[src/rtl/bit_serializer.sv]
// Parallel-to-serial shifter feeding the 1101 detector; valid/ready word load,
// MSB- or LSB-first output, gapless streaming across back-to-back words.
module bit_serializer #(
  parameter int WIDTH     = 8,
  parameter int MSB_FIRST = 1
) (
  input  logic             clk,
  input  logic             rst,
  input  logic [WIDTH-1:0] din,
  input  logic             load_valid,
  output logic             load_ready,
  output logic             sout,
  output logic             sout_valid,
  output logic             busy,
  output logic             done
);

  localparam int CW = $clog2(WIDTH);
  localparam logic [0:0]    IDLE    = 1'b0;
  localparam logic [0:0]    SHIFT   = 1'b1;
  localparam logic [CW-1:0] LAST    = CW'(WIDTH - 1);
  localparam logic [CW-1:0] LAST_M1 = CW'(WIDTH - 2);
  localparam logic [CW-1:0] ONE     = CW'(1);

  logic [0:0]       state;
  logic [WIDTH-1:0] shreg;
  logic [CW-1:0]    cnt;
  logic             done_q;
  logic             last;
  logic             accept;
  logic [WIDTH-1:0] shifted;

  assign last       = (state == SHIFT) && (cnt == LAST);
  assign load_ready = (state == IDLE) || last;
  assign accept     = load_valid && load_ready;

  // Zero fill means the register is empty once a word drains, so sout idles at 0.
  assign shifted = (MSB_FIRST != 0) ? {shreg[WIDTH-2:0], 1'b0}
                                    : {1'b0, shreg[WIDTH-1:1]};

  assign sout       = (MSB_FIRST != 0) ? shreg[WIDTH-1] : shreg[0];
  assign sout_valid = state[0];
  assign busy       = state[0];
  assign done       = done_q;

  always_ff @(posedge clk or negedge rst) begin
    if (!rst) begin
      state  <= IDLE;
      shreg  <= '0;
      cnt    <= '0;
      done_q <= 1'b0;
    end else if (accept) begin
      state  <= SHIFT;
      shreg  <= din;
      cnt    <= '0;
      done_q <= 1'b0;
    end else if (state == SHIFT) begin
      shreg <= shifted;
      if (last) begin
        state  <= IDLE;
        cnt    <= '0;
        done_q <= 1'b0;
      end else begin
        cnt    <= cnt + ONE;
        // done is registered: raise it on the edge entering the last-bit cycle
        done_q <= (cnt == LAST_M1);
      end
    end
  end

endmodule

[config.mk]
export PLATFORM = ihp-sg13g2
export DESIGN_NAME = bit_serializer
export DESIGN_NICKNAME = d
export VERILOG_FILES = /design/src/rtl/bit_serializer.sv
export SDC_FILE = /design/constraint.sdc
export NUM_CORES = 1
export LEC_CHECK = 0
export BUFFER_PORTS_ARGS = -buffer_cell sg13g2_buf_2
export CAP_MARGIN = 0
export CORE_AREA = 18 18 81 84
export DETAILED_ROUTE_END_ITERATION = 7
export DIE_AREA = 0 0 99 102
export GPL_TIMING_DRIVEN = 0
export PLACE_DENSITY = 0.48
export SYNTH_ARGS = -nofsm -noshare
export SYNTH_HDL_FRONTEND = slang
export SYNTH_SLANG_ARGS = --single-unit
[constraint.sdc]
create_clock -name clk -period 0.9 [get_ports clk]
set_input_delay 0.18 -clock clk [delete_from_list [all_inputs] [get_ports clk]]
set_output_delay 0.18 -clock clk [all_outputs]
set_load 0.01 [all_outputs]
Word level (Yosys, flattened, before mapping). Index checks and enable logic that the tools add are counted.

Input port bits: 11. Word-level logic and storage cells: 23. Output and inout bits: 5. Register bits after elaboration: 13.

Muxes and demuxes: 11. Add/subtract/negate cells: 1. Eq/ne operators: 2. Bitwise gates (word level): 1. Reduce and logical (&&, ||, !) cells: 4.

Operators by type and width (count): $mux W8 (2); $mux W3 (3); $eq A3 B3 Y1 const B (2); $mux W1 (6); $add A3 B1 Y3 const B (1); $logic_and A1 B1 Y1 (2); $reduce_bool A2 Y1 (1); $logic_or A1 B1 Y1 (1); $not A1 Y1 (1).

Logic depth before layout (Yosys ltp). Gate-level depths: netlist (run 1).

Depth in word-level cells: 5. Mapped depth: 4. Mapped depth without buffers: 3.

Worst setup path after synthesis (run 1). No wires, ideal clock.

Kind: reg-to-reg. Start point: register cnt[1]. End point: register shreg[1]. Cell stages (with the launch flop): 4. Slack: 0.135 ns. Required time: 0.772 ns. Buffers on the path: 0. Arrival time: 0.637 ns. Clock period less this slack: 0.765 ns. Path through: dfrbpq_1 > nand4_1 > nand3_1 > nand3_1.

Cells in the longest elaborated chain, start to end: 5.

Ends and longest elaborated chain: start, declared (line 27) `logic [CW-1:0] cnt;`; start signal, assigned (line 64) `cnt <= cnt + ONE;`; $eq A3 B3 Y1 (*) (line 33) `assign last = (state == SHIFT) && (cnt == LAST);`; $logic_and A1 B1 Y1 (*) (line 33); $logic_or A1 B1 Y1 (*) (line 34) `assign load_ready = (state == IDLE) || last;`; $logic_and A1 B1 Y1 (*) (line 35) `assign accept = load_valid && load_ready;`; $mux W8 / $reduce_bool A2 Y1 (equally long branches); end signal, assigned (line 54) `shreg <= din;`; end signal, assigned (line 58) `shreg <= shifted;`; end, declared (line 26) `logic [WIDTH-1:0] shreg;`.

Mark *: on every way between the ends. The rest lies on a longest branch, timed or not. A chain may end at the register's enable or synchronous reset.

Worst setup path after layout (run 1).
Start point: register cnt[0]. End point: output load_ready.

Cells in the longest elaborated chain, start to end: 3.

Ends and longest elaborated chain: $eq A3 B3 Y1 (line 33); $logic_and A1 B1 Y1 (line 33); $logic_or A1 B1 Y1 (line 34); end, declared (line 11) `output logic load_ready,`.

Every way passes these cells.

==> results.json, run 1 <==
{
  "drc": 0,
  "cts_buffer_depth": 2,
  "gp_congestion": 0.4765,
  "vias": 588,
  "clkTransAtPathRegs_ps": 80,
  "synthToLayoutAreaGrowth_pct": 34.09,
  "synthCells": 68,
  "final.period_utilization": 0.9956,
  "overflow": 0,
  "ir_drop_mv": 12.17,
  "r2r_slack_ps": 50,
  "post_route_cells_drive_above_1_share": 0.2885,
  "clock-sinks": 13,
  "viasPerCell": 5.654,
  "io_pins": 16,
  "ant_nets": 0,
  "p_leak_uw": 0.1607,
  "grt_max_degree": 9,
  "clk_latency_ps": 180,
  "worstSetupStartpointType": "flip-flop",
  "fin_nets": 116,
  "cts.htree.levels": 1,
  "nWellTaps": 0,
  "grt_pass1_wl_mm": 3.758,
  "clock_skew_ps": 4.223,
  "synth.most_common_cell": "nand3_1",
  "worst_hold_slack_ps": 167.9,
  "min_to": "shreg[0]",
  "finalHoldViolCount": 0,
  "fin_crit_ps": 896.0,
  "die_w_um": 99,
  "tritoncts": "built",
  "rows": 17,
  "drv_fanout": 0,
  "rr_worst_depth": 5,
  "hold_class": "in -> reg",
  "worstSetupPathType": "reg -> out",
  "cp_slowest_cell": "dfrbpq_2",
  "cp_data_required_time_ps": 720,
  "synth_fp_nets": 79,
  "drt_first_pass_iters": 4,
  "syn-cell-area_um2": 1112,
  "synth_area_leaders": "dfrbpq_1 (57%), nand3_1 (11%), o21ai_1 (9.8%), nand2_1 (8.5%), nand4_1 (2.9%)",
  "setup_viol": 0,
  "track_usage": 0.03515,
  "r2r_start": "cnt[0]",
  "ctsHoldBuffers": 0,
  "crit_fanout": 5,
  "layout.area.seq_um2": 644.1,
  "post_drt_wl_per_cell_um": 24.26,
  "synth_commonest_cells": "nand3_1 (14), dfrbpq_1 (13), nand2_1 (13)",
  "yosysSeqAreaShare": 0.5726,
  "drt_iter0_drc": 62,
  "slew_violations": 0,
  "fmax_mhz": 1116,
  "final_cells": 104,
  "start_util": 0.2774,
  "grt_pass1_vias": 603,
  "ys_ff_latch": 13,
  "end_kind": "output pin",
  "die-area_um2": 10100,
  "yosys.area.top_type": "dfrbpq_1",
  "cpPeakStageDelay_ps": 240,
  "core_area_um2": 4010,
  "numPortBuffers": 15,
  "max_slew_margin": 0.9086,
  "holdPathStages": 3,
  "diodes": 0,
  "cap_violations": 0,
  "path_cells": "nand2_2 -> o21ai_1 -> buf_2",
  "worstReg2RegEnd": "shreg[4]",
  "tightest_slew_ps": 229.3,
  "synth.avg_cell_area_um2": 16.36,
  "critPathArrivalTime_ps": 720,
  "critical-path-top-delay-family": "flip-flops",
  "cp.buffers_inverters": 1,
  "numCtsBuffers": 3,
  "synth_top_area_share": 0.5726,
  "multi_input_area_um2": 444.5,
  "ys_types": 14,
  "wl_mm": 2.523,
  "placedCellCount": 87,
  "power_density_nw_per_um2": 1311,
  "yosys_warnings": 1,
  "rsz0062_at_grt": "yes",
  "antenna_found_initial": 0,
  "synth_ff_type": "dfrbpq_1",
  "clockRootBuffer": "buf_2",
  "holdCritStartpoint": "din[0]",
  "outcome": "finished, final reports clean",
  "fillers": 276,
  "die_height_um": 102,
  "dp.final_hpwl_mm": 1.640
}
cell type report:
cell class | instances | share of cell area
multi-input cells | 49 | 0.2981
clock buffers | 3 | 0.01825
clock inverters | 1 | 0.003650
flip-flops and latches | 13 | 0.4319
plain buffers | 2 | 0.02068
inverters | 2 | 0.007299
repair buffers | 34 | 0.2202
worst min-delay path: cells and delay by family:
| kind | cells | cell delay (ps) |
|---|---|---|
| AND/OR/NAND/NOR | 1 | 50 |
| buffers and inverters | 1 | 60 |
| AO/OA/AOI/OAI | 1 | 40 |
placed cells by master, fill, tap and decap left out:
cell type / synthesis / final
dfrbpq_1: 13 / 9
nand2_2: 0 / 1
a21oi_1: 1 / 1
buf_8: 0 / 1
a21o_1: 1 / 1
buf_16: 0 / 1
and4_1: 1 / 1
inv_1: 2 / 3
nand3_1: 14 / 14
nor2b_2: 0 / 1
nand4_1: 3 / 3
nor2_2: 0 / 1
dfrbpq_2: 0 / 4
nand2b_1: 1 / 1
buf_4: 0 / 2
o21ai_1: 12 / 12
nor2b_1: 2 / 1
nand2_1: 13 / 12
buf_2: 1 / 19
buf_1: 3 / 16
repair_timing:
| action | in CTS | in global routing |
|---|---|---|
| setup endpoints to repair | 10 | 10 |
| setup buffers | 4 | 11 |
| resized for setup | 9 | 6 |
| pin swaps | 1 | 2 |
cells by family after synthesis:
logic type,synth area share
and+or+nand+nor,0.2724
AOI/OAI and AO/OA,0.1175
DFF,0.5726
buffers and inverters,0.03752
how the worst max path moves through the flow:
stage,startpoint,to,cells after the start
finish,cnt[0],load_ready,3
global route,cnt[0],load_ready,3
CTS,cnt[1],load_ready,3
detailed placement,cnt[1],shreg[1],3
global placement,load_valid,shreg[2],4
floorplan,cnt[1],shreg[1],3
layer usage:
metal / routed length [µm] / up-vias / share of wire / track usage
Metal5: 0 / - / 0 / 0
Metal4: 43 / 0 / 0.017 / 0
Metal3: 1060 / 10 / 0.42 / 0.05574
Metal2: 1419 / 256 / 0.56 / 0.08792
Metal1: - / 322 / - / -
sequential cells by signal (all words and copies together) (netlist names):
| signal | flops |
|---|---|
| done | 1 |
| busy | 1 |
| cnt | 3 |
| shreg | 8 |
power breakdown:
part,switching [µW],total (µW),internal [µW]
logic,274,577,303
clock network,125,196,70.6
registers,104,1180,1080
per-stage QoR:
step | setup slack [ps] | total power (µW) | util | area (µm²) | TNS [ps]
final | 3.999 | 1955 | 0.3719 | 1491 | 0
after global routing | -46.79 | 2060 | 0.3719 | 1491 | -62.96
after CTS | -36.74 | 1817 | 0.3434 | 1377 | -36.74
after detailed placement | -82.39 | 1576 | 0.3186 | 1277 | -614.2
after global placement | -73.35 | 1555 | 0.3113 | 1248 | -376.1
after floorplan | 135.0 | 1408 | - | 1112 | 0
Power figures use the tool's default switching activity.
==> run 2: changes to the inputs <==
--- a/config.mk
+++ b/config.mk
@@ -5,13 +5,14 @@
 export SDC_FILE = /design/constraint.sdc
 export NUM_CORES = 1
 export LEC_CHECK = 0
+export ABC_AREA = 1
 export BUFFER_PORTS_ARGS = -buffer_cell sg13g2_buf_2
 export CAP_MARGIN = 0
 export CORE_AREA = 18 18 81 84
 export DETAILED_ROUTE_END_ITERATION = 7
 export DIE_AREA = 0 0 99 102
 export GPL_TIMING_DRIVEN = 0
-export PLACE_DENSITY = 0.48
+export PLACE_DENSITY = 0.51
 export SYNTH_ARGS = -nofsm -noshare
 export SYNTH_HDL_FRONTEND = slang
 export SYNTH_SLANG_ARGS = --single-unit
==> results.json, run 2 <==
{
  "yosys.area.top_type": "dfrbpq_1",
  "yosys_warnings": 1,
  "worstReg2RegEnd": "shreg[4]",
  "synth_simple_gate_area_frac": 0.3318,
  "drc": 0,
  "ant_nets": 0,
  "critical-path-top-delay-family": "flip-flops",
  "dp.final_hpwl_mm": 1.772,
  "grt_pass1_vias": 637,
  "path_cells": "nand3_1 -> nand2_2 -> buf_8 -> buf_8",
  "die_w_um": 99,
  "fin_crit_ps": 862.2,
  "worstSetupStartpointType": "flip-flop",
  "outcome": "finished, final reports clean",
  "finalHoldViolCount": 0,
  "viasPerCell": 5.569,
  "multi_input_area_um2": 457.2,
  "fin_nets": 121,
  "largest_register_ff_count": 8,
  "tritoncts": "built",
  "ir_drop_mv": 8.418,
  "nWellTaps": 0,
  "drt_first_pass_iters": 4,
  "die-area_um2": 10100,
  "holdCritStartpoint": "din[0]",
  "worst_path_most_repeated_cell": "buf_8",
  "overflow": 0,
  "ctsHoldBuffers": 0,
  "metal3WireLength_mm": 1.134,
  "end_kind": "output pin",
  "synthCells": 76,
  "synth_comb_area_leader": "simple AND/OR/NAND/NOR gates",
  "r2r_slack_ps": 70,
  "total_power_uw": 2139,
  "critPathArrivalTime_ps": 680,
  "wl_metal2_mm": 1.276,
  "cts.htree.levels": 1,
  "numPortBuffers": 14,
  "fillers": 276,
  "slew_violations": 0,
  "clock_skew_ps": 0.3289,
  "rows": 17,
  "synth_commonest_cells": "nand2_1 (21), nand3_1 (16), dfrbpq_1 (13)",
  "clk_latency_ps": 170,
  "drt_iter0_drc": 57,
  "grt_max_degree": 9,
  "layout.area.seq_um2": 644.1,
  "largest-register": "shreg",
  "crit_fanout": 3,
  "ys_ff_latch": 13,
  "wl_mm": 2.453,
  "cts_buffer_depth": 2,
  "cp_slowest_cell": "dfrbpq_2",
  "io_pins": 16,
  "fmax_mhz": 1160,
  "diodes": 0,
  "antenna_found_initial": 0,
  "hold_class": "in -> reg",
  "cp_data_required_time_ps": 720,
  "grt_pass1_wl_mm": 3.924,
  "synth_compound_area_frac": 0.04351,
  "power_density_nw_per_um2": 1385,
  "final.period_utilization": 0.9580,
  "cap_violations": 0,
  "min_to": "shreg[0]",
  "clock-sinks": 13,
  "synthToLayoutAreaGrowth_pct": 27.78,
  "yosysSeqAreaShare": 0.5270,
  "rr_worst_depth": 6,
  "mostFrequentLayoutCell": "nand2_1",
  "clkTransAtPathRegs_ps": 80,
  "clockRootBuffer": "buf_2",
  "post_drt_wl_per_cell_um": 22.50,
  "tightest_slew_ps": 236.6,
  "p_leak_uw": 0.1600,
  "synth_fp_nets": 87,
  "r2r_start": "busy",
  "drv_fanout": 0,
  "wl_metal4_um": 43,
  "cpPeakStageDelay_ps": 210,
  "syn-cell-area_um2": 1208,
  "synth_mux_area_frac": 0,
  "final_util": 0.3851,
  "synth.avg_cell_area_um2": 15.90,
  "mostFrequentLayoutCells": "nand2_1 (20), buf_2 (18), nand3_1 (16)",
  "synth_ff_type": "dfrbpq_1",
  "start_util": 0.3014,
  "die_height_um": 102,
  "post_route_cells_drive_above_1_share": 0.2936,
  "core_area_um2": 4010,
  "rsz0062_at_grt": "yes",
  "holdPathStages": 3,
  "gp_congestion": 0.4736,
  "cp.buffers_inverters": 2,
  "synth_top_area_share": 0.5270,
  "max_slew_margin": 0.9056,
  "setup_viol": 0,
  "ys_types": 18,
  "largestRegisters": "shreg: 8 flops, cnt: 3 flops",
  "synth_area_leaders": "dfrbpq_1 (53%), nand2_1 (13%), nand3_1 (12%), nor2b_1 (4.5%), buf_16 (3.8%)",
  "vias": 607,
  "track_usage": 0.03619,
  "synth.most_common_cell": "nand2_1",
  "numCtsBuffers": 3,
  "synth_xor_area_frac": 0,
  "worstSetupPathType": "reg -> out"
}
[run 2: cell count changes after synthesis, sizes merged, moves of 2 or more]
cell	previous run	this run
nand2	13	22
nand4	3	1
inv	2	6
o21ai	12	2
nor2b	2	6
nand3	14	16
[run 2: kinds of logic after synthesis]
kind of cell / count (synthesis)
and+or+nand+nor: 48
DFF: 13
buffers and inverters: 10
AOI/OAI and AO/OA: 5
[run 2: worst min-delay path: stages]
cell and delay, ps:
buf_2 60, inv_1 30, o21ai_1 60
[run 2: layer usage]
layer,up-vias,track usage,share of wire
Metal5,-,0,0
Metal4,0,0,0.018
Metal3,12,0.06169,0.46
Metal2,273,0.08510,0.52
Metal1,322,-,-
[run 2: what timing repair did]
action                                  CTS  global route
pin swaps                                 0             1
gates resized for setup                   9             5
endpoints found under the setup margin   10            11
setup buffers                             6             2
[run 2: worst max-delay path by stage]
stage | slack [ps] | cells past startpoint | endpoint | start
after floorplan | 180 | 4 | shreg[0] | busy
after global placement | 80 | 4 | shreg[0] | busy
after detailed placement | -360 | 8 | shreg[4] | load_valid
after CTS | 7 | 4 | load_ready | cnt[2]
after global routing | -20 | 4 | load_ready | cnt[1]
final | 40 | 4 | load_ready | cnt[1]
[run 2: through the flow]
stage | TNS, ps | cells | cell area (µm²) | worst slack (ps) | hold slack (ps)
finish | 0 | 109 | 1544 | 37.81 | 177.3
global route | -28.40 | 109 | 1544 | -15.24 | 173.6
CTS | 0 | 107 | 1482 | 6.554 | 173.1
detailed placement | -3123 | 97 | 1386 | -356.8 | 288.6
global placement | 0 | 90 | 1335 | 78.59 | 281.1
floorplan | 0 | 76 | 1208 | 181.9 | 264.8
[run 2: where the power goes]
group | total [µW] | internal [µW] | switching, µW
clock network | 196 | 70.7 | 125
registers | 1180 | 1110 | 72.4
logic | 759 | 395 | 364
total | 2140 | 1580 | 562
[run 2: layout make-up]
type / count / share of cell area
multi-input combinational: 53 / 0.2961
buffer: 4 / 0.06463
clock inverter: 1 / 0.003525
inverter: 6 / 0.02115
sequential: 13 / 0.4172
clock buffer: 3 / 0.01763
timing repair buffer: 29 / 0.1798
==> run 3: changes to the inputs <==
--- a/config.mk
+++ b/config.mk
@@ -8,9 +8,9 @@
 export ABC_AREA = 1
 export BUFFER_PORTS_ARGS = -buffer_cell sg13g2_buf_2
 export CAP_MARGIN = 0
-export CORE_AREA = 18 18 81 84
+export CORE_AREA = 17 17 80 83
 export DETAILED_ROUTE_END_ITERATION = 7
-export DIE_AREA = 0 0 99 102
+export DIE_AREA = 0 0 97 100
 export GPL_TIMING_DRIVEN = 0
 export PLACE_DENSITY = 0.51
 export SYNTH_ARGS = -nofsm -noshare
==> results.json, run 3 (synthesis results as in run 2) <==
{
  "outcome": "finished, final reports clean",
  "tns_ps": 0,
  "finalHoldViolCount": 0,
  "ir_drop_mv": 10.76,
  "clock_skew_ps": 3.489,
  "fin_crit_ps": 860.7,
  "io_pins": 16,
  "diodes": 0,
  "largest_register_ff_count": 8,
  "critPathArrivalTime_ps": 680,
  "grt_max_degree": 9,
  "cap_violations": 0,
  "grt_pass1_vias": 607,
  "worstSetupStartpointType": "flip-flop",
  "p_leak_uw": 0.1424,
  "largest-register": "shreg",
  "gp_congestion": 0.4731,
  "clkTransAtPathRegs_ps": 80,
  "drt_iter0_drc": 25,
  "start_util": 0.3202,
  "synthToLayoutAreaGrowth_pct": 26.73,
  "slew_violations": 0,
  "fin_ws_ps": 39.32,
  "fin_nets": 119,
  "post_drt_wl_per_cell_um": 22.17,
  "crit_fanout": 3,
  "r2r_start": "busy",
  "cp_data_required_time_ps": 720,
  "worstReg2RegEnd": "shreg[2]",
  "tritoncts": "built",
  "track_usage": 0.03766,
  "numCtsBuffers": 3,
  "core_area_um2": 3774,
  "wl_mm": 2.372,
  "nWellTaps": 0,
  "cts_buffer_depth": 2,
  "ant_nets": 0,
  "mostFrequentLayoutCells": "nand2_1 (20), buf_2 (19), nand3_1 (16)",
  "fillers": 269,
  "mostFrequentLayoutCell": "nand2_1",
  "drc": 0,
  "clockRootBuffer": "buf_2",
  "overflow": 0,
  "tightest_slew_ps": 236.4,
  "fmax_mhz": 1162,
  "crit_path_start": "cnt[0]",
  "drt_first_pass_iters": 4,
  "max_slew_margin": 0.9057,
  "die-area_um2": 9700,
  "final.period_utilization": 0.9563,
  "cts.htree.levels": 1,
  "r2r_slack_ps": 70,
  "die_w_um": 97,
  "crit_end": "load_ready",
  "post_route_cells_drive_above_1_share": 0.3084,
  "antenna_found_initial": 0,
  "clock-sinks": 13,
  "place_ws_ps": -356.7,
  "vias": 570,
  "power_density_nw_per_um2": 1389,
  "worstSetupPathType": "reg -> out",
  "clk_latency_ps": 180,
  "grt_pass1_wl_mm": 3.844,
  "die_height_um": 100,
  "end_kind": "output pin",
  "drv_fanout": 0,
  "dp.final_hpwl_mm": 1.736,
  "ctsHoldBuffers": 0,
  "largestRegisters": "shreg: 8 flops, cnt: 3 flops",
  "rows": 16,
  "rr_worst_depth": 6,
  "rsz0062_at_grt": "yes",
  "hold_class": "in -> reg",
  "numPortBuffers": 14,
  "viasPerCell": 5.327,
  "setup_viol": 0
}
## run 3: cell types whose count changed in the layout (fill, tap and decap cells not counted)
cell / delta
buf_1: -3
buf_2: +1
## run 3: layout make-up
type                            instances  area, µm²  area share
Sequential cell                        13      644.1      0.4206
Multi-Input combinational cell         53      457.2      0.2986
Timing Repair Buffer                   27      264.9      0.1730
Buffer                                  4      99.79     0.06517
Inverter                                6      32.66     0.02133
Clock buffer                            3      27.22     0.01777
Clock inverter                          1      5.443    0.003555
## run 3: power by group
group / switching (µW) / total, µW / internal (µW)
Combinational: 352 / 744 / 392
Clock: 124 / 195 / 70.7
Sequential: 74.7 / 1190 / 1110
## run 3: worst max-delay path, stage by stage, from the launching register on
cell and delay [ps]:
dfrbpq_2 210, nand3_1 90, nand2_2 60, buf_8 80, buf_8 60
## run 3: how the worst min path moves through the flow
| stage | slack (ps) | from | end | cells after the start |
|---|---|---|---|---|
| after floorplan | 260 | shreg[0] | shreg[0] | 2 |
| after global placement | 280 | shreg[0] | shreg[0] | 2 |
| after detailed placement | 290 | shreg[0] | shreg[0] | 2 |
| after CTS | 160 | din[0] | shreg[0] | 3 |
| after global routing | 170 | din[0] | shreg[0] | 3 |
| final | 170 | din[0] | shreg[0] | 3 |
## run 3: layer usage
layer   up-vias  GRT usage  wire length (µm)
Metal5        -          0                 0
Metal4        0          0                 9
Metal3        4    0.06191              1149
Metal2      247    0.09323              1213
Metal1      319          -                 -
## run 3: repair_timing
item,in CTS,in global routing
setup buffers,5,1
endpoints found under the setup margin,10,11
resized for setup,8,7
pin swaps,0,1
## run 3: stage by stage
step	area (µm²)	hold slack, ps	std cells	total power, µW	util
5_1_grt	1531	169.9	107	2260	0.4058
2_1_floorplan	1208	264.8	76	1553	-
6_report	1531	165.6	107	2126	0.4058
4_1_cts	1473	161.4	106	2022	0.3904
3_3_place_gp	1335	278.8	90	1724	0.3538
3_5_place_dp	1386	286.2	97	1771	0.3673
